The PDK used here is ASAP7 with modified .lib files: the timing, capacitance and power values were changed, while the .lef, .gds and wire RC files are unchanged. All results below are for the modified .lib, and differ from what the original PDK gives.

--- src/rtl/bus_dma_master.sv ---
// Word-copy DMA initiator on the processor data bus: one read then one write
// per word, with a per-phase DataDone timeout and an external Abort.
module bus_dma_master #(
  parameter int unsigned TIMEOUT = 64,
  parameter int unsigned TW      = 7
) (
  input  logic        Clock,
  input  logic        Reset,
  input  logic        Start,
  input  logic [15:0] SrcAddr,
  input  logic [15:0] DstAddr,
  input  logic [15:0] Count,
  input  logic        Abort,
  output logic        Busy,
  output logic        Done,
  output logic        Error,
  output logic [15:0] Remaining,
  output logic        ReadData,
  output logic        WriteData,
  output logic [15:0] DataAddr,
  output logic [15:0] BusWrData,
  input  logic [15:0] BusRdData,
  input  logic        DataDone
);

  localparam logic [1:0] S_IDLE  = 2'd0;
  localparam logic [1:0] S_READ  = 2'd1;
  localparam logic [1:0] S_WRITE = 2'd2;
  localparam logic [1:0] S_DONE  = 2'd3;

  localparam logic [TW-1:0] TIMER_LAST = TW'(TIMEOUT - 1);

  logic [1:0]    state_q, state_d;
  logic [15:0]   src_ptr_q, src_ptr_d;
  logic [15:0]   dst_ptr_q, dst_ptr_d;
  logic [15:0]   data_q, data_d;
  logic [15:0]   remaining_q, remaining_d;
  logic          error_q, error_d;
  logic [TW-1:0] timer_q, timer_d;

  logic in_phase;
  logic phase_fail;

  assign in_phase = (state_q == S_READ) || (state_q == S_WRITE);
  // A completing phase always wins over Abort/timeout so its effects are kept.
  assign phase_fail = !DataDone && (Abort || (timer_q == TIMER_LAST));

  always_comb begin
    state_d     = state_q;
    src_ptr_d   = src_ptr_q;
    dst_ptr_d   = dst_ptr_q;
    data_d      = data_q;
    remaining_d = remaining_q;
    error_d     = error_q;
    timer_d     = timer_q;

    case (state_q)
      S_IDLE: begin
        timer_d = '0;
        if (Start) begin
          error_d = 1'b0;
          if (Count != '0) begin
            src_ptr_d   = SrcAddr;
            dst_ptr_d   = DstAddr;
            remaining_d = Count;
            state_d     = S_READ;
          end else begin
            state_d = S_DONE;
          end
        end
      end

      S_READ: begin
        if (DataDone) begin
          data_d  = BusRdData;
          timer_d = '0;
          if (Abort) begin
            error_d = 1'b1;
            state_d = S_DONE;
          end else begin
            state_d = S_WRITE;
          end
        end else if (phase_fail) begin
          error_d = 1'b1;
          state_d = S_DONE;
        end else begin
          timer_d = timer_q + TW'(1);
        end
      end

      S_WRITE: begin
        if (DataDone) begin
          src_ptr_d   = src_ptr_q + 16'd1;
          dst_ptr_d   = dst_ptr_q + 16'd1;
          remaining_d = remaining_q - 16'd1;
          timer_d     = '0;
          if (Abort) begin
            error_d = 1'b1;
            state_d = S_DONE;
          end else if (remaining_q == 16'd1) begin
            state_d = S_DONE;
          end else begin
            state_d = S_READ;
          end
        end else if (phase_fail) begin
          error_d = 1'b1;
          state_d = S_DONE;
        end else begin
          timer_d = timer_q + TW'(1);
        end
      end

      S_DONE: begin
        state_d = S_IDLE;
      end

      default: begin
        state_d = S_IDLE;
      end
    endcase
  end

  always_ff @(posedge Clock or posedge Reset) begin
    if (Reset) begin
      state_q     <= S_IDLE;
      src_ptr_q   <= '0;
      dst_ptr_q   <= '0;
      data_q      <= '0;
      remaining_q <= '0;
      error_q     <= 1'b0;
      timer_q     <= '0;
    end else begin
      state_q     <= state_d;
      src_ptr_q   <= src_ptr_d;
      dst_ptr_q   <= dst_ptr_d;
      data_q      <= data_d;
      remaining_q <= remaining_d;
      error_q     <= error_d;
      timer_q     <= timer_d;
    end
  end

  // Bus-facing outputs decode registered state only.
  assign Busy      = in_phase;
  assign Done      = (state_q == S_DONE);
  assign Error     = error_q;
  assign Remaining = remaining_q;
  assign ReadData  = (state_q == S_READ);
  assign WriteData = (state_q == S_WRITE);
  assign BusWrData = data_q;

  always_comb begin
    DataAddr = '0;
    if (state_q == S_READ) begin
      DataAddr = src_ptr_q;
    end else if (state_q == S_WRITE) begin
      DataAddr = dst_ptr_q;
    end
  end

endmodule

--- config.mk ---
export PLATFORM = asap7
export DESIGN_NAME = bus_dma_master
export DESIGN_NICKNAME = d
export VERILOG_FILES = /design/src/rtl/bus_dma_master.sv
export SDC_FILE = /design/constraint.sdc
export NUM_CORES = 1
export LEC_CHECK = 0
export BUFFER_PORTS_ARGS = -buffer_cell BUFx2_ASAP7_75t_R
export CAP_MARGIN = 10
export CORE_UTILIZATION = 55
export CORNER = TC
export CTS_CLUSTER_SIZE = 8
export DETAILED_ROUTE_END_ITERATION = 7
export GPL_ROUTABILITY_DRIVEN = 1
export PLACE_DENSITY = 0.9
export SETUP_SLACK_MARGIN = 40.0
export SLEW_MARGIN = 10
export SYNTH_ARGS = -nofsm -noshare
export SYNTH_HDL_FRONTEND = slang
export SYNTH_SLANG_ARGS = --single-unit
export TC_NLDM_LIB_FILES = /design/modified/asap7sc7p5t_AO_RVT_TT_nldm_211120.lib /design/modified/asap7sc7p5t_INVBUF_RVT_TT_nldm_220122.lib /design/modified/asap7sc7p5t_OA_RVT_TT_nldm_211120.lib /design/modified/asap7sc7p5t_SIMPLE_RVT_TT_nldm_211120.lib /design/modified/asap7sc7p5t_SEQ_RVT_TT_nldm_220123.lib
--- constraint.sdc ---
# times in ps, capacitances in fF
create_clock -name Clock -period 687 [get_ports Clock]
set_input_delay 137.4 -clock Clock [delete_from_list [all_inputs] [get_ports Clock]]
set_output_delay 137.4 -clock Clock [all_outputs]
set_load 10 [all_outputs]
--- asap7_excerpts/config.mk ---
# From asap7/config.mk (excerpt)
# A value set with ?= is a default, which the design's own settings replace.
export DONT_USE_CELLS          = *x1p*_ASAP7* *xp*_ASAP7*
export DONT_USE_CELLS          += SDF* ICG*
export PLACE_DENSITY ?= 0.60
export MIN_ROUTING_LAYER       ?= M2
export MIN_CLK_ROUTING_LAYER   ?= M4
export MAX_ROUTING_LAYER       ?= M7
--- asap7_excerpts/tech.lef ---
# From asap7/lef/asap7_tech_1x_201209.lef (excerpt)
LAYER M2
  TYPE ROUTING ;
  DIRECTION HORIZONTAL ;
  WIDTH 0.018 ;
  PITCH 0.045 0.036 ;
END M2
LAYER M3
  TYPE ROUTING ;
  DIRECTION VERTICAL ;
  PITCH 0.036 ;
  WIDTH 0.018 ;
END M3
LAYER M4
  TYPE ROUTING ;
  DIRECTION HORIZONTAL ;
  PITCH 0.048 ;
  WIDTH 0.024 ;
END M4
LAYER M5
  TYPE ROUTING ;
  DIRECTION VERTICAL ;
  PITCH 0.048 ;
  WIDTH 0.024 ;
END M5
LAYER M6
  TYPE ROUTING ;
  DIRECTION HORIZONTAL ;
  PITCH 0.064 ;
  WIDTH 0.032 ;
END M6
LAYER M7
  TYPE ROUTING ;
  DIRECTION VERTICAL ;
  PITCH 0.064 ;
  WIDTH 0.032 ;
  TYPE ROUTING ;
  DIRECTION VERTICAL ;
END M7
# From asap7/lef/asap7sc7p5t_28_R_1x_220121a.lef (excerpt)
SITE asap7sc7p5t
  CLASS CORE ;
  SIZE 0.054 BY 0.270 ;
END asap7sc7p5t
--- asap7_excerpts/setRC.tcl ---
# From asap7/setRC.tcl (excerpt)
# kohm/um and fF/um, for estimates until the routed wires are extracted.
set_layer_rc -layer M2 -resistance 4.62311E-02 -capacitance 1.84542E-01
set_layer_rc -layer M3 -resistance 3.63251E-02 -capacitance 1.53955E-01
set_layer_rc -layer M4 -resistance 2.03083E-02 -capacitance 1.89434E-01
set_layer_rc -layer M5 -resistance 1.93005E-02 -capacitance 1.71593E-01
set_layer_rc -layer M6 -resistance 1.18619E-02 -capacitance 1.76146E-01
set_layer_rc -layer M7 -resistance 1.25311E-02 -capacitance 1.47030E-01
set_wire_rc -signal -resistance 3.23151E-02 -capacitance 1.73323E-01
set_wire_rc -clock -resistance 5.13971E-02 -capacitance 1.44549E-01
--- asap7_excerpts/modified/cells.lib ---
/* modified .lib: these are not the original PDK's values */
/* Excerpt of the modified library that the flow read. It holds, for a selection of cell families,
   the type with the most instances after synthesis (run 1). It also covers part of the worst setup
   path after synthesis (run 1). Delay tables are given for some arcs of that path, cut to the rows
   and columns near its slews and loads. Of an arc's conditions, only those that set its delay on
   the path are kept. The other tables are samples, cut to their first index points. Units and
   nominal conditions, the same in each file, are given once. Everything else is left out. */
/* /design/modified/asap7sc7p5t_AO_RVT_TT_nldm_211120.lib (modified) */
library (asap7sc7p5t_AO_RVT_TT_nldm_211120) {
  delay_model : table_lookup;
  capacitive_load_unit (1,ff);
  leakage_power_unit : "1pW";
  time_unit : "1ps";
  voltage_unit : "1V";
  nom_voltage : 0.7;
  lu_table_template (delay_template_7x7_x1) {
    variable_1 : input_net_transition;
    variable_2 : total_output_net_capacitance;
  }
  power_lut_template (power_template_7x7_x1) {
    variable_1 : input_transition_time;
    variable_2 : total_output_net_capacitance;
  }
  cell (AO21x1_ASAP7_75t_R) {
    area : 0.08748;
    leakage_power () {
      value : 100.706;
    }
    pin (Y) {
      direction : output;
      function : "(A1 * A2) + (B)";
      max_capacitance : 46.08;
      internal_power () {
        related_pin : "B";
        when : "(!A1 * !A2)";
        rise_power (power_template_7x7_x1) {
          index_1 ("5, 10");
          index_2 ("0.72, 1.44");
          values ( \
            "0.100061, 0.104075", \
            "0.0959429, 0.0997296" \
          );
        }
      }
    }
    pin (A1) {
      direction : input;
      capacitance : 0.633868;
      rise_capacitance : 0.633868;
      fall_capacitance : 0.624126;
    }
    pin (A2) {
      direction : input;
      capacitance : 0.649823;
      rise_capacitance : 0.649823;
      fall_capacitance : 0.649355;
    }
    pin (B) {
      direction : input;
      capacitance : 0.65064;
      rise_capacitance : 0.643541;
      fall_capacitance : 0.65064;
    }
  }
  cell (AO22x1_ASAP7_75t_R) {
    area : 0.13122;
    pin (Y) {
      direction : output;
      function : "(A1 * A2) + (B1 * B2)";
      max_capacitance : 46.08;
      timing () {
        related_pin : "B1";
        timing_sense : positive_unate;
        timing_type : combinational;
        when : "(!A1 * A2 * B2)";
        cell_rise (delay_template_7x7_x1) {
          index_1 ("80, 160");
          index_2 ("2.88, 5.76, 11.52, 23.04");
          values ( \
            "65.3907, 83.336, 118.112, 186.71", \
            "77.5127, 95.6017, 130.316, 199.172" \
          );
        }
      }
    }
    pin (A1) {
      direction : input;
      capacitance : 0.425546;
      rise_capacitance : 0.425546;
      fall_capacitance : 0.424919;
    }
    pin (A2) {
      direction : input;
      capacitance : 0.465777;
      rise_capacitance : 0.460855;
      fall_capacitance : 0.465777;
    }
    pin (B1) {
      direction : input;
      capacitance : 0.452502;
      rise_capacitance : 0.452502;
      fall_capacitance : 0.446411;
    }
    pin (B2) {
      direction : input;
      capacitance : 0.482724;
      rise_capacitance : 0.482724;
      fall_capacitance : 0.482492;
    }
  }
}
/* /design/modified/asap7sc7p5t_INVBUF_RVT_TT_nldm_220122.lib (modified) */
library (asap7sc7p5t_INVBUF_RVT_TT_nldm_211120) {
  lu_table_template (delay_template_7x7_x1) {
    variable_1 : input_net_transition;
    variable_2 : total_output_net_capacitance;
  }
  cell (BUFx2_ASAP7_75t_R) {
    area : 0.0729;
    leakage_power () {
      value : 103.684;
    }
    pin (Y) {
      direction : output;
      function : "A";
      max_capacitance : 92.16;
      timing () {
        related_pin : "A";
        timing_sense : positive_unate;
        timing_type : combinational;
        cell_rise (delay_template_7x7_x1) {
          index_1 ("5, 10, 20, 40, 80");
          index_2 ("2.88, 5.76, 11.52, 23.04");
          values ( \
            "38.53, 49.898, 71.6617, 114.629", \
            "41.7798, 53.3561, 74.9902, 117.91", \
            "47.9682, 59.286, 80.915, 123.924", \
            "58.3552, 69.7911, 91.5126, 134.411", \
            "72.3574, 83.8762, 105.714, 148.714" \
          );
        }
      }
    }
    pin (A) {
      direction : input;
      capacitance : 0.577021;
      rise_capacitance : 0.577021;
      fall_capacitance : 0.576968;
    }
  }
  cell (INVx1_ASAP7_75t_R) {
    area : 0.04374;
    leakage_power () {
      value : 36.8343;
    }
    pin (Y) {
      direction : output;
      function : "!A";
      max_capacitance : 46.08;
    }
    pin (A) {
      direction : input;
      capacitance : 0.564134;
      rise_capacitance : 0.564134;
      fall_capacitance : 0.563879;
    }
  }
  cell (INVx2_ASAP7_75t_R) {
    area : 0.05832;
    pin (Y) {
      direction : output;
      function : "!A";
      max_capacitance : 92.16;
      timing () {
        related_pin : "A";
        timing_sense : negative_unate;
        timing_type : combinational;
        cell_rise (delay_template_7x7_x1) {
          index_1 ("20, 40");
          index_2 ("1.44, 2.88, 5.76, 11.52");
          values ( \
            "11.4028, 15.2638, 21.4039, 33.0763", \
            "15.315, 20.686, 28.6455, 40.7882" \
          );
        }
      }
    }
    pin (A) {
      direction : input;
      capacitance : 1.08546;
      rise_capacitance : 1.08546;
      fall_capacitance : 1.08437;
    }
  }
  cell (INVx6_ASAP7_75t_R) {
    area : 0.11664;
    pin (Y) {
      direction : output;
      function : "!A";
      max_capacitance : 368.64;
      timing () {
        related_pin : "A";
        timing_sense : negative_unate;
        timing_type : combinational;
        cell_rise (delay_template_7x7_x1) {
          index_1 ("40, 80, 160");
          index_2 ("5.76, 11.52");
          values ( \
            "17.5535, 23.9387", \
            "23.6612, 32.4278", \
            "31.8689, 44.0018" \
          );
        }
      }
    }
    pin (A) {
      direction : input;
      capacitance : 3.16902;
      rise_capacitance : 3.16902;
      fall_capacitance : 3.16809;
    }
  }
}
/* /design/modified/asap7sc7p5t_OA_RVT_TT_nldm_211120.lib (modified) */
library (asap7sc7p5t_OA_RVT_TT_nldm_211120) {
  lu_table_template (delay_template_7x7_x1) {
    variable_1 : input_net_transition;
    variable_2 : total_output_net_capacitance;
  }
  power_lut_template (power_template_7x7_x1) {
    variable_1 : input_transition_time;
    variable_2 : total_output_net_capacitance;
  }
  cell (OA21x2_ASAP7_75t_R) {
    area : 0.10206;
    leakage_power () {
      value : 94.2457;
    }
    pin (Y) {
      direction : output;
      function : "(A1 * B) + (A2 * B)";
      max_capacitance : 92.16;
      timing () {
        related_pin : "A1";
        timing_sense : positive_unate;
        timing_type : combinational;
        cell_rise (delay_template_7x7_x1) {
          index_1 ("5, 10, 20");
          index_2 ("1.44, 2.88");
          values ( \
            "35.9697, 42.2587", \
            "38.5632, 44.848", \
            "44.2083, 50.3976" \
          );
        }
      }
      internal_power () {
        related_pin : "B";
        when : "(!A1 * A2)";
        rise_power (power_template_7x7_x1) {
          index_1 ("5, 10");
          index_2 ("1.44, 2.88, 5.76");
          values ( \
            "0.188795, 0.197919, 0.207175", \
            "0.18477, 0.193619, 0.203112" \
          );
        }
      }
    }
    pin (A1) {
      direction : input;
      capacitance : 0.643433;
      rise_capacitance : 0.634688;
      fall_capacitance : 0.643433;
    }
    pin (A2) {
      direction : input;
      capacitance : 0.678474;
      rise_capacitance : 0.677352;
      fall_capacitance : 0.678474;
    }
    pin (B) {
      direction : input;
      capacitance : 0.664279;
      rise_capacitance : 0.664279;
      fall_capacitance : 0.655529;
    }
  }
}
/* /design/modified/asap7sc7p5t_SIMPLE_RVT_TT_nldm_211120.lib (modified) */
library (asap7sc7p5t_SIMPLE_RVT_TT_nldm_211120) {
  lu_table_template (delay_template_7x7_x1) {
    variable_1 : input_net_transition;
    variable_2 : total_output_net_capacitance;
  }
  cell (AND3x1_ASAP7_75t_R) {
    area : 0.08748;
    leakage_power () {
      value : 49.3724;
    }
    pin (Y) {
      direction : output;
      function : "(A * B * C)";
      max_capacitance : 46.08;
      timing () {
        related_pin : "A";
        timing_sense : positive_unate;
        timing_type : combinational;
        cell_rise (delay_template_7x7_x1) {
          index_1 ("5, 10, 20");
          index_2 ("0.72, 1.44");
          values ( \
            "30.8835, 36.2167", \
            "32.7106, 38.1105", \
            "36.7518, 41.9964" \
          );
        }
      }
    }
    pin (A) {
      direction : input;
      capacitance : 0.589755;
      rise_capacitance : 0.589102;
      fall_capacitance : 0.589755;
    }
    pin (B) {
      direction : input;
      capacitance : 0.553015;
      rise_capacitance : 0.553015;
      fall_capacitance : 0.541101;
    }
    pin (C) {
      direction : input;
      capacitance : 0.55229;
      rise_capacitance : 0.55229;
      fall_capacitance : 0.539277;
    }
  }
  cell (NAND2x1_ASAP7_75t_R) {
    area : 0.08748;
    leakage_power () {
      value : 40.1436;
    }
    pin (Y) {
      direction : output;
      function : "(!A) + (!B)";
      max_capacitance : 46.08;
    }
    pin (A) {
      direction : input;
      capacitance : 1.109;
      rise_capacitance : 1.109;
      fall_capacitance : 1.06845;
    }
    pin (B) {
      direction : input;
      capacitance : 1.10917;
      rise_capacitance : 1.1075;
      fall_capacitance : 1.10917;
    }
  }
  cell (NAND2x2_ASAP7_75t_R) {
    area : 0.1458;
    pin (Y) {
      direction : output;
      function : "(!A) + (!B)";
      max_capacitance : 92.16;
      timing () {
        related_pin : "B";
        timing_sense : negative_unate;
        timing_type : combinational;
        cell_fall (delay_template_7x7_x1) {
          index_1 ("20, 40");
          index_2 ("2.88, 5.76, 11.52");
          values ( \
            "20.3101, 27.3582, 39.9033", \
            "26.1114, 35.7071, 50.3794" \
          );
        }
      }
    }
    pin (A) {
      direction : input;
      capacitance : 2.1527;
      rise_capacitance : 2.1527;
      fall_capacitance : 2.06924;
    }
    pin (B) {
      direction : input;
      capacitance : 2.28426;
      rise_capacitance : 2.28272;
      fall_capacitance : 2.28426;
    }
  }
  cell (NOR2x1_ASAP7_75t_R) {
    area : 0.08748;
    leakage_power () {
      value : 50.0583;
    }
    pin (Y) {
      direction : output;
      function : "(!A * !B)";
      max_capacitance : 46.08;
      timing () {
        related_pin : "A";
        timing_sense : negative_unate;
        timing_type : combinational;
        cell_rise (delay_template_7x7_x1) {
          index_1 ("5, 10");
          index_2 ("0.72, 1.44");
          values ( \
            "10.1608, 13.2324", \
            "11.8069, 14.9027" \
          );
        }
      }
    }
    pin (A) {
      direction : input;
      capacitance : 0.801088;
      rise_capacitance : 0.770994;
      fall_capacitance : 0.801088;
    }
    pin (B) {
      direction : input;
      capacitance : 0.813744;
      rise_capacitance : 0.813744;
      fall_capacitance : 0.811768;
    }
  }
  cell (OR3x1_ASAP7_75t_R) {
    area : 0.08748;
    leakage_power () {
      value : 52.3568;
    }
    pin (Y) {
      direction : output;
      function : "(A) + (B) + (C)";
      max_capacitance : 46.08;
      timing () {
        related_pin : "A";
        timing_sense : positive_unate;
        timing_type : combinational;
        cell_rise (delay_template_7x7_x1) {
          index_1 ("5, 10, 20");
          index_2 ("0.72, 1.44, 2.88");
          values ( \
            "25.6781, 31.5844, 42.8088", \
            "28.9122, 34.8074, 46.0494", \
            "34.4609, 40.3704, 51.6248" \
          );
        }
      }
    }
    pin (A) {
      direction : input;
      capacitance : 0.561934;
      rise_capacitance : 0.561934;
      fall_capacitance : 0.559941;
    }
    pin (B) {
      direction : input;
      capacitance : 0.525409;
      rise_capacitance : 0.514656;
      fall_capacitance : 0.525409;
    }
    pin (C) {
      direction : input;
      capacitance : 0.525681;
      rise_capacitance : 0.513924;
      fall_capacitance : 0.525681;
    }
  }
  cell (TIEHIx1_ASAP7_75t_R) {
    area : 0.04374;
    leakage_power () {
      value : 0.719003;
    }
    pin (H) {
      direction : output;
      function : "1";
    }
  }
  cell (XNOR2x2_ASAP7_75t_R) {
    area : 0.16038;
    leakage_power () {
      value : 111.172;
    }
    pin (Y) {
      direction : output;
      function : "(A * B) + (!A * !B)";
      max_capacitance : 92.16;
      timing () {
        related_pin : "A";
        timing_sense : positive_unate;
        timing_type : combinational;
        when : "B";
        cell_rise (delay_template_7x7_x1) {
          index_1 ("5, 10");
          index_2 ("1.44, 2.88, 5.76");
          values ( \
            "27.4832, 32.1214, 40.0867", \
            "28.9323, 33.5699, 41.5367" \
          );
        }
      }
    }
    pin (A) {
      direction : input;
      capacitance : 0.962928;
      rise_capacitance : 0.958709;
      fall_capacitance : 0.962928;
    }
    pin (B) {
      direction : input;
      capacitance : 0.930945;
      rise_capacitance : 0.930945;
      fall_capacitance : 0.827412;
    }
  }
}
/* /design/modified/asap7sc7p5t_SEQ_RVT_TT_nldm_220123.lib (modified) */
library (asap7sc7p5t_SEQ_RVT_TT_nldm_220123) {
  lu_table_template (delay_template_7x7) {
    variable_1 : input_net_transition;
    variable_2 : total_output_net_capacitance;
  }
  power_lut_template (passive_power_template_7x1) {
    variable_1 : input_transition_time;
  }
  cell (DFFASRHQNx1_ASAP7_75t_R) {
    area : 0.37908;
    leakage_power () {
      value : 239.501;
    }
    pin (QN) {
      direction : output;
      function : "IQN";
      max_capacitance : 46.08;
      timing () {
        related_pin : "CLK";
        timing_sense : non_unate;
        timing_type : rising_edge;
        cell_fall (delay_template_7x7) {
          index_1 ("5, 10");
          index_2 ("2.88, 5.76");
          values ( \
            "125.694, 150.807", \
            "128.928, 154.04" \
          );
        }
      }
    }
    pin (CLK) {
      direction : input;
      capacitance : 0.398093;
      rise_capacitance : 0.398093;
      fall_capacitance : 0.396543;
      internal_power () {
        when : "(!D * !RESETN * !SETN * !QN)";
        rise_power (passive_power_template_7x1) {
          index_1 ("5, 10, 20");
          values ( \
            "0.3845, 0.380316, 0.373288" \
          );
        }
      }
    }
    pin (D) {
      direction : input;
      capacitance : 0.483044;
      rise_capacitance : 0.483044;
      fall_capacitance : 0.480529;
    }
    pin (RESETN) {
      direction : input;
      capacitance : 0.636219;
      rise_capacitance : 0.636219;
      fall_capacitance : 0.634099;
    }
    pin (SETN) {
      direction : input;
      capacitance : 0.928327;
      rise_capacitance : 0.926426;
      fall_capacitance : 0.928327;
    }
    ff (IQN,IQNN) {
      clear : "!SETN";
      clocked_on : "CLK";
      next_state : "!D";
      preset : "!RESETN";
    }
  }
}
# results with the modified .lib
# Yosys cells after proc, flatten, opt, wreduce, memory -nomap -nowiden
# Index checks and enable logic that the tools add are counted.
[classes]
n_addsub = 4
n_eq_ne = 11
n_mux = 31
n_reduce_logical = 13
[op_table]
columns = ["op", "count"]
rows = [
  ["2-to-1 mux 16 bit", 11],
  ["case mux 16 bit (2 select lines)", 3],
  ["adder 16 x 1 -> 16 bit (second input constant)", 2],
  ["equality test 16 x 1 -> 1 bit (second input constant)", 1],
  ["nonzero test 16 bit", 1],
  ["subtractor 16 x 1 -> 16 bit (second input constant)", 1],
  ["2-to-1 mux 2 bit", 7],
  ["2-to-1 mux 7 bit", 2],
  ["case mux 7 bit (2 select lines)", 1],
  ["case mux 2 bit (4 select lines)", 1],
  ["AND reduction 4 bit", 2],
  ["adder 7 x 1 -> 7 bit (second input constant)", 1],
  ["equality test 7 x 6 -> 1 bit (second input constant)", 1],
  ["inequality test 3 bit (second input constant)", 2],
  ["2-to-1 mux 1 bit", 5],
  ["equality test 2 bit (second input constant)", 2],
  ["inequality test 2 bit (second input constant)", 2],
  ["AND reduction 2 bit", 2],
  ["nonzero test 2 bit", 2],
  ["inequality test 3 x 1 -> 1 bit (second input constant)", 1],
  ["equality test 2 x 1 -> 1 bit (second input constant)", 1],
  ["zero test 2 bit", 1],
  ["logical OR 1 bit", 2],
  ["inequality test 2 x 1 -> 1 bit (second input constant)", 1],
  ["4 further kinds", 4],
]
[word_totals]
ff_bits = 74
input_bits = 69
output_inout_bits = 53
wordCells = 66

# Logic depth before layout (Yosys ltp)
# Gate-level depths: netlist (run 1).
[logic_depth]
word_depth = 6
ltp_mapped = 8

# Least setup slack after synthesis (run 1)
# Ideal clock, no wire load.
[synth_path]
path_kind = "flip-flop to output port"
startpoint = "register state_q[1]"
endpoint = "output port DataAddr[0]"
t_arrival_ps = 571.9
required_ps = 549.6
slack_ps = -22.3
stages_incl_launch_ff = 8
n_path_buf = 3
path_cell_list = "DFFASRHQNx1 > BUFx6f > INVx2 > NAND2x2 > INVx6 > BUFx2 > BUFx2 > AO22x1"
[synth_via]
elab_chain_len = 3
elab_cells_between_ends = 4
[synth_rtl]
columns = ["element", "line_no", "source"]
rows = [
  ["start, declared", "33", "logic [1:0] state_q, state_d;"],
  ["start signal, assigned", "133", "state_q <= state_d;"],
  ["equality test 2 bit", "n/a", ""],
  ["via WriteData", "19", "output logic WriteData,"],
  ["2-to-1 mux 16 bit", "156", "end else if (state_q == S_WRITE) begin"],
  ["2-to-1 mux 16 bit", "154", "if (state_q == S_READ) begin"],
  ["end, declared", "20", "output logic [15:0] DataAddr,"],
]
# The timed path passes the listed nets, and every way through them passes these cells.

# Worst setup path after layout (run 1)
[layout_path]
startpoint = "register state_q[1]"
endpoint = "output port DataAddr[15]"
[layout_via]
elab_chain_len = 3
elab_cells_between_ends = 4
[layout_rtl]
columns = ["element", "line_no"]
rows = [
  ["equality test 2 bit", "156"],
  ["2-to-1 mux 16 bit", "156"],
  ["2-to-1 mux 16 bit *", "154"],
]
# Every way passes the cells marked *; elsewhere a longest branch is shown, timed or not.

# Use of the excerpt's cells after synthesis (run 1)
[synth_cell_usage]
columns = ["cell_type", "count", "total_area_um2"]
rows = [
  ["DFFASRHQNx1", 74, 28.052],
  ["INVx1", 74, 3.237],
  ["AO21x1", 68, 5.949],
  ["OA21x2", 34, 3.470],
  ["AO22x1", 28, 3.674],
  ["BUFx2", 24, 1.750],
  ["NAND2x1", 22, 1.925],
  ["OR3x1", 19, 1.662],
  ["AND3x1", 17, 1.487],
  ["NOR2x1", 16, 1.400],
  ["INVx2", 2, 0.117],
  ["XNOR2x2", 1, 0.160],
  ["NAND2x2", 1, 0.146],
  ["INVx6", 1, 0.117],
  ["TIEHIx1", 1, 0.044],
  ["types not in the excerpt (26)", 149, 18.050],
  ["all cells", 531, 71.238],
]

# Cell delays on the worst setup path before layout (run 1)
# Ideal clock, no wire load.
[synth_path_start]
path_kind = "flip-flop to output port"
launch_clock_arrival_ps = 0.0
[synth_path_arcs]
columns = ["cell_type", "arc", "edge_in_out", "input_transition_ps", "fanout", "load_cap_fF", "arc_delay_ps", "out_arrival_ps"]
rows = [
  ["DFFASRHQNx1", "CLK -> QN", "rise -> fall", 0.0, 4, 3.97, 132.0, 132.0],
  ["BUFx6f", "A -> Y", "fall -> fall", 84.3, 10, 6.73, 74.1, 206.1],
  ["INVx2", "A -> Y", "fall -> rise", 28.7, 6, 5.02, 22.8, 228.9],
  ["NAND2x2", "B -> Y", "rise -> fall", 28.6, 2, 5.70, 30.8, 259.6],
  ["INVx6", "A -> Y", "fall -> rise", 41.6, 9, 5.33, 17.3, 276.9],
  ["BUFx2", "A -> Y", "rise -> rise", 19.5, 10, 5.66, 58.6, 335.5],
  ["BUFx2", "A -> Y", "rise -> rise", 53.6, 10, 17.10, 117.2, 452.7],
  ["AO22x1", "B1 -> Y", "rise -> rise", 147.4, 1, 10.00, 119.2, 571.9],
]
[synth_path_end]
t_arrival_ps = 571.9
required_ps = 549.6
slack_ps = -22.3

# results with the modified .lib
==> metrics.cfg, run 1 <==
[worst_setup_path]
reg2reg_to=dst_ptr_q[2]
critPathCaptureType=output port
cp_max_fo=4
slowest_delay_ps=141
path_class=register to output port
reg2reg_slack_ps=35
r2r_start=state_q[1]
crit_path_start_kind=register
reg2reg_depth=8
slowest_stage=DFFASRHQNx1
critPathMostFrequentCell=BUFx6f
required_ps=550
path_cells=BUFx3 > BUFx6f > OR3x1 > OAI21x1 > BUFx6f
crit_arrival_ps=564

[finish]
synthToLayoutAreaGrowth_pct=28.5
fin_area_um2=91.5
antenna_cells=0
final_layout_size_suffix_gt1_frac=0.355
post-route-util=0.729
final_cells=836
final_nets=818

[sta]
fin_skew_ps=8.35
finalSetupViolCount=15
grt_setup_unrepaired=true
post-route-min-period_ps=702
slew_viol_final=0
finalHoldViolCount=0
tightest_slew_ps=244
setup_slack_ps=-14.5
fin_crit_sh=1.02
slew_headroom=0.238
fmax_mhz=1430

[logic_synthesis]
ys_seq_elements=74
synth_area_um2=71.2
async_flop_share=1.00
ys.flop_type=DFFASRHQNx1
synth_cell_types=41
ys.warnings.count=1
synth_area_leader_cell=DFFASRHQNx1
syn_avg_cell_area_um2=0.134
seq_area_frac_synth=0.394
synth_top_cell_area_share=0.394
synth_common_cells=74 x DFFASRHQNx1, 74 x INVx1, 68 x AO21x1
synth_area_leaders=DFFASRHQNx1 39%, AO21x1 8.4%, AO22x1 5.2%, OA21x2 4.9%, INVx1 4.5%
syn_inst=531

[outcome]
status=finished, violations left
violations=negative setup slack

[route]
drt.antenna.violating_nets=0
drtIter0Drc=267
first_pass_iters=4
m4_wirelength_um=279
wl_per_cell_um=2.25
wirelength_mm=1.88
wl_m3_um=945
drc_errors=0
drt-vias-per-instance=7.69
vias=6433
wl_m2_um=554
top_layer=M5

[grt]
first_global_vias=5827
grt.overflow.total=0
grt_pass1_wl_mm=2.84
track_usage=0.123
grt_max_degree=59

[floorplan]
dieArea_um2=179
pin_count=122
core_um2=126
start_util=0.567
die_x_um=13.4
die_h_um=13.4
rows=41

[clock_tree]
cts_tree=built
clockRootBuffer=BUFx4
cts.sinks=74
h-tree-depth=3
clk_latency_ps=132
cts_buffer_depth=2
clk_pin_slew_ps=40
cts_buffers=9

[placed_design]
dp_cells=788
gp_congestion=0.580
dp_hpwl_mm=1.26
io_buffer_count=121
dpl_cell_area_um2=84.2

[run]
cap_viol_max_count=0

[power]
powerDensity_nw_per_um2=13300
vdd_drop_max_mv=4.04
p_leak_uw=0.0485

[hold_path]
hold_path_class=primary input to async pin

==> layout make-up <==
cell class / count / area (um^2)
clock inverters: 3 / 0.233
multi-input cells: 346 / 37.1
fillers: 613 / 34.0
flip-flops and latches: 74 / 28.1
clock buffers: 13 / 1.41
well taps: 82 / 2.39
inverters: 77 / 3.67
repair buffers: 165 / 15.2
tie cells: 74 / 3.24
repair inverters: 2 / 0.233
==> where the power goes <==
group | leakage (uW) | total (uW) | switching (uW) | internal [uW]
sequential | 0.0107 | 377 | 79.6 | 297
combinational | 0.0362 | 748 | 419 | 329
clock | 0.00151 | 96.3 | 42.0 | 54.4
==> how the worst max path moves through the flow <==
stage,from,end,cells past startpoint
detailed placement,Count[3],dst_ptr_q[6],7
CTS,state_q[1],Done,5
global placement,Count[3],dst_ptr_q[1],7
floorplan,state_q[1],DataAddr[0],7
finish,state_q[1],DataAddr[15],5
global route,state_q[1],DataAddr[15],5
==> layer usage <==
| metal | GRT usage | vias up |
|---|---|---|
| M4 | 0.0417 | 116 |
| M5 | 0.0445 | 0 |
| M6 | 0 | 0 |
| M2 | 0.262 | 3394 |
| M3 | 0.256 | 651 |
| M1 | - | 2272 |
| M7 | 0 | - |
==> placed cells by master (no fill, tap or decap), drive strengths merged, types with 5 or more instances in the layout <==
cell and instances:
DFFASRHQN 74, AND5 8, AO21 68, OA21 34
AO22 28, OR3 20, NAND2 23, INV 82
BUF 178, OR4 11, OAI21 13, NOR2 16
AOI21 17, TIEHI 74, OAI22 17, OR2 8
AND4 13, AND3 17, OA211 5, AO32 11
AND2 12
==> repair_timing <==
action / 4_1_cts / 5_1_grt
hold buffers: 0 / 0
setup buffers: 17 / 8
endpoints found under the hold margin: 0 / 0
pin swaps: 9 / 2
gates cloned: 6 / 1
setup endpoints to repair: 20 / 25
gates resized for setup: 77 / 11
==> worst max-delay path: cells and delay by family, from the launching register on <==
kind / cells / cell delay, ps
buf+inv: 3 / 188
flops: 1 / 141
simple gates: 1 / 71
compound gates: 1 / 30
==> state kept, by name (all words and copies together), names as in the netlist <==
signal,flops
Error,1
BusWrData,16
state_q,2
Remaining,16
timer_q,7
dst_ptr_q,16
src_ptr_q,16
==> through the flow <==
stage               setup slack, ps  hold slack [ps]  TNS [ps]  total power [uW]
floorplan                      43.7              121         0               899
global placement               55.5              120         0               998
detailed placement             48.6              125         0              1010
CTS                           -3.79             25.8     -7.54              1190
global route                  -29.1             20.9      -366              1250
finish                        -14.5             25.2      -109              1220
==> logic make-up after synthesis <==
kind of cell | Yosys count | share of synthesized area
AOI/OAI and AO/OA | 207 | 0.327
xor gates and xnor gates | 2 | 0.00450
buffers and inverters | 111 | 0.0921
DFF | 74 | 0.394
other | 1 | 0.000614
and+or+nand+nor | 136 | 0.182
Power figures use the tool's default switching activity.
==> run 2: changes to the inputs <==
- BUFFER_PORTS_ARGS: -buffer_cell BUFx2_ASAP7_75t_R -> -buffer_cell BUFx3_ASAP7_75t_R
# results with the modified .lib
==> run 2 against run 1 <==
Core utilization grew 1.1 points. The run still ends with negative setup slack unresolved. Sequential cell count stayed put. Via count shrank 2.6%. Register-to-register slack better by 19 ps. Clock power up 8%. Setup slack gained 1.1 ps. Largest power group unchanged.
==> metrics.cfg, run 2 (synthesis results as in run 1) <==
[route]
wl_per_cell_um=2.19
vias=6267
drt.antenna.violating_nets=0
wirelength_mm=1.83
drtIter0Drc=185
drc_errors=0
first_pass_iters=4
drt-vias-per-instance=7.49

[power]
clock_power_share=0.083
vdd_drop_max_mv=4.92
powerDensity_nw_per_um2=13400
p_sw_frac=0.432
p_leak_uw=0.0511
power.switching_uw=538
p_int_uw=708
seqPwrFrac=0.299
p_total_uw=1250
pwr-share-comb=0.618

[placed_design]
io_buffer_count=121
gp_congestion=0.575
dpl_cell_area_um2=86.2
dp_hpwl_mm=1.26

[floorplan]
die_x_um=13.4
start_util=0.567
rows=41
pin_count=122
dieArea_um2=179
core_um2=126
die_h_um=13.4

[grt]
track_usage=0.126
grt_max_degree=58
grt.overflow.total=0
grt_pass1_wl_mm=2.92
first_global_vias=6030

[finish]
final_layout_size_suffix_gt1_frac=0.356
regArea_um2=28.1
final_cell_mix=135 x BUFx3, 74 x DFFASRHQNx1, 74 x TIEHIx1
fillCellCount=548
layout_commonest_cell=BUFx3
fin_area_um2=92.9
synthToLayoutAreaGrowth_pct=30.5
multi_input_area_um2=36.9
antenna_cells=0
final_nets=819

[clock_tree]
cts_tree=built
h-tree-depth=3
cts_buffers=9
clk_pin_slew_ps=43
clk_latency_ps=133
clockRootBuffer=BUFx4
cts_buffer_depth=2
cts.sinks=74

[worst_setup_path]
crit_path_start_kind=register
path_class=register to output port
crit_arrival_ps=563
critPathCaptureType=output port
required_ps=550
cp_max_fo=7

[sta]
setup_tns_ps=-111
grt_setup_unrepaired=true
tightest_slew_ps=228
fin_skew_ps=8.30
fmax_mhz=1430
finalHoldViolCount=0
slew_headroom=0.288
slew_viol_final=0
fin_crit_sh=1.02
finalSetupViolCount=14
post-route-min-period_ps=700
setup_slack_ps=-13.4

[outcome]
status=finished, violations left
violations=negative setup slack

[hold_path]
hold_path_class=primary input to register

[run]
cap_viol_max_count=0

[run 2: cell types whose count changed in the layout (fill, tap and decap cells not counted), sizes merged]
cell   delta
AO211     -1
BUF       +3
INV       -1
[run 2: final timing paths]
| check | startpoint | to | slack [ps] | cells after the start |
|---|---|---|---|---|
| worst max-delay path | state_q[0] | DataAddr[11] | -13 | 5 |
| worst min-delay path | DataDone | timer_q[1] | 22 | 2 |
| worst max register to register | state_q[1] | Remaining[0] | 54 | 7 |
| worst min register to register | BusWrData[13] | BusWrData[13] | 125 | 2 |
| max in group asynchronous | Reset | dst_ptr_q[0] | 467 | 3 |
| min in group asynchronous | Reset | BusWrData[12] | 23 | 2 |
[run 2: timing repair]
action	4_1_cts	5_1_grt
gates resized for setup	58	0
hold buffers	0	0
endpoints found under the setup margin	20	19
hold endpoints to repair	0	0
setup buffers	22	4
gates cloned	4	0
pin swaps	4	5
[run 2: critical path, cell delays in order (launching register included)]
cell and delay [ps]:
DFFASRHQNx1 166, NAND2x2 89, BUFx6f 67, INVx8 12
AO22x2 45, BUFx6f 48
[run 2: through the flow]
| stage | cells | setup WS, ps | util | hold WS [ps] |
|---|---|---|---|---|
| 2_1_floorplan | 604 | 43.7 | - | 121 |
| 3_3_place_gp | 791 | 56.8 | 0.687 | 121 |
| 3_5_place_dp | 791 | 50.0 | 0.687 | 126 |
| 4_1_cts | 833 | -11.6 | 0.737 | 17.9 |
| 5_1_grt | 837 | -28.5 | 0.740 | 14.5 |
| 6_report | 837 | -13.4 | 0.740 | 22.3 |
[run 2: power by group through the flow]
stage,combinational (uW),sequential (uW),clock (uW)
2_1_floorplan,532,367,0
3_3_place_gp,655,380,0
3_5_place_dp,662,381,0
4_1_cts,759,371,104
5_1_grt,789,376,108
6_report,770,373,104
[run 2: layout make-up]
| cell class | count | share of cell area |
|---|---|---|
| multi-input combinational | 345 | 0.397 |
| sequential | 74 | 0.302 |
| timing repair buffer | 167 | 0.181 |
| inverter | 77 | 0.0388 |
| tie | 74 | 0.0348 |
| tap | 82 | 0.0257 |
| clock buffer | 14 | 0.0174 |
| timing repair inverter | 2 | 0.00188 |
| clock inverter | 2 | 0.00157 |
[run 2: routing by layer]
metal	global-route usage	wire [um]
M7	0	0
M5	0.0587	120
M4	0.0421	260
M3	0.258	912
M2	0.264	537
M6	0	0
==> run 3: changes to the inputs <==
- MAX_ROUTING_LAYER: default -> M5
- SKIP_LAST_GASP: default -> 1
# results with the modified .lib
==> run 3 against run 2 <==
The flow still finishes with violations (negative setup slack). Maximum frequency decreased by 1.6%. Critical path depth decreased by 1. Setup slack lost 11 ps. Largest cell class unchanged.
==> metrics.cfg, run 3 (synthesis results as in run 1) <==
[route]
drc_errors=0
first_pass_iters=4
drt-vias-per-instance=7.60
drt.antenna.violating_nets=0
drtIter0Drc=161
wirelength_mm=1.92
wl_per_cell_um=2.27
vias=6419

[floorplan]
rows=41
pin_count=122
die_h_um=13.4
core_um2=126
dieArea_um2=179
start_util=0.567
die_x_um=13.4

[hold_path]
hold_path_class=primary input to async pin

[placed_design]
gp_congestion=0.629
dp_cells=791
dp_hpwl_mm=1.28
io_buffer_count=121

[run]
cap_viol_max_count=0

[power]
p_total_uw=1240
vdd_drop_max_mv=4.20
p_leak_uw=0.0516
powerDensity_nw_per_um2=13300

[clock_tree]
clk_latency_ps=132
cts_buffer_depth=2
cts_hold_buf=0
h-tree-depth=3
cts_tree=built
cts.sinks=74
clockRootBuffer=BUFx4
cts_buffers=9
clk_pin_slew_ps=46

[sta]
tightest_slew_ps=238
slew_viol_final=0
grt_setup_unrepaired=true
fmax_mhz=1410
slew_headroom=0.256
setup_slack_ps=-24.7
finalHoldViolCount=0
finalSetupViolCount=16
post-route-min-period_ps=712
fin_skew_ps=9.09
fin_crit_sh=1.04

[finish]
final_nets=827
fillCellCount=571
final_cells=845
final_cell_mix=142 x BUFx3, 74 x DFFASRHQNx1, 74 x TIEHIx1
layout_commonest_cell=BUFx3
final_layout_size_suffix_gt1_frac=0.362
antenna_cells=0
synthToLayoutAreaGrowth_pct=31.3

[grt]
grt_max_degree=58
first_global_vias=5869
track_usage=0.159
grt_pass1_wl_mm=2.83
grt.overflow.total=0

[worst_setup_path]
reg2reg_depth=8
path_cells=NAND2x2 > BUFx12f > OAI22x1 > BUFx6f
path_class=register to output port
slowest_delay_ps=165
crit_arrival_ps=574
startpoint=state_q[0]
cp_max_fo=8
crit_path_start_kind=register
r2r_start=state_q[1]
required_ps=550
critPathCaptureType=output port
slowest_stage=DFFASRHQNx1

[outcome]
status=finished, violations left
violations=negative setup slack

==> run 3: cell types whose count changed in the layout (fill, tap and decap cells not counted), sizes merged <==
cell	previous run	this run
AO211	1	2
BUF	181	185
INV	81	84
==> run 3: cell type report <==
| class | instances | area (um^2) | share of cell area |
|---|---|---|---|
| clock buffers | 10 | 1.06 | 0.0114 |
| clock inverters | 6 | 0.481 | 0.00514 |
| inverters | 77 | 3.59 | 0.0383 |
| well taps | 82 | 2.39 | 0.0256 |
| tie cells | 74 | 3.24 | 0.0346 |
| repair inverters | 1 | 0.0875 | 0.000935 |
| flip-flops and latches | 74 | 28.1 | 0.300 |
| repair buffers | 175 | 17.6 | 0.188 |
| multi-input cells | 346 | 37.1 | 0.396 |
==> run 3: critical path, delay by kind of cell, from the launching register on <==
| family | cells | cell delay (ps) |
|---|---|---|
| AND/OR/NAND/NOR | 1 | 102 |
| AO/OA/AOI/OAI | 1 | 31 |
| flip-flops | 1 | 165 |
| buffers and inverters | 2 | 143 |
==> run 3: worst paths after layout <==
kind | to | slack (ps)
min reg2reg | BusWrData[13] | 124
max in group asynchronous | dst_ptr_q[1] | 458
min in group Clock | timer_q[1] | 20
min | BusWrData[4] | 18
max reg2reg | src_ptr_q[11] | 20
max | DataAddr[3] | -25
==> run 3: metrics by stage <==
stage          worst slack, ps  TNS [ps]  utilization  hold WS (ps)  cell area, um^2
3_3_place_gp              56.7         0        0.687           121             86.2
2_1_floorplan             43.7         0            -           121             74.8
5_1_grt                  -40.7      -499        0.745          13.9             93.6
4_1_cts                  -18.3      -147        0.725          17.0             91.0
6_report                 -24.7      -257        0.745          18.4             93.6
3_5_place_dp              52.6         0        0.687           125             86.2
==> run 3: metal layers <==
layer | GRT usage | wire, um | vias up
M5 | 0.0480 | 101 | 0
M3 | 0.258 | 973 | 694
M1 | - | - | 2290
M7 | - | 0 | -
M6 | - | 0 | 0
M4 | 0.0263 | 272 | 97
M2 | 0.261 | 571 | 3338
==> run 3: what timing repair did <==
action                                  CTS  global route
setup buffers                            17            12
resized for setup                        38            20
endpoints found under the setup margin   20            37
cloned                                    3             6
pin swaps                                 3             9
==> run 3: power by group <==
group / switching [uW] / internal [uW]
Clock: 45.5 / 43.3
Sequential: 76.7 / 297
Combinational: 423 / 356
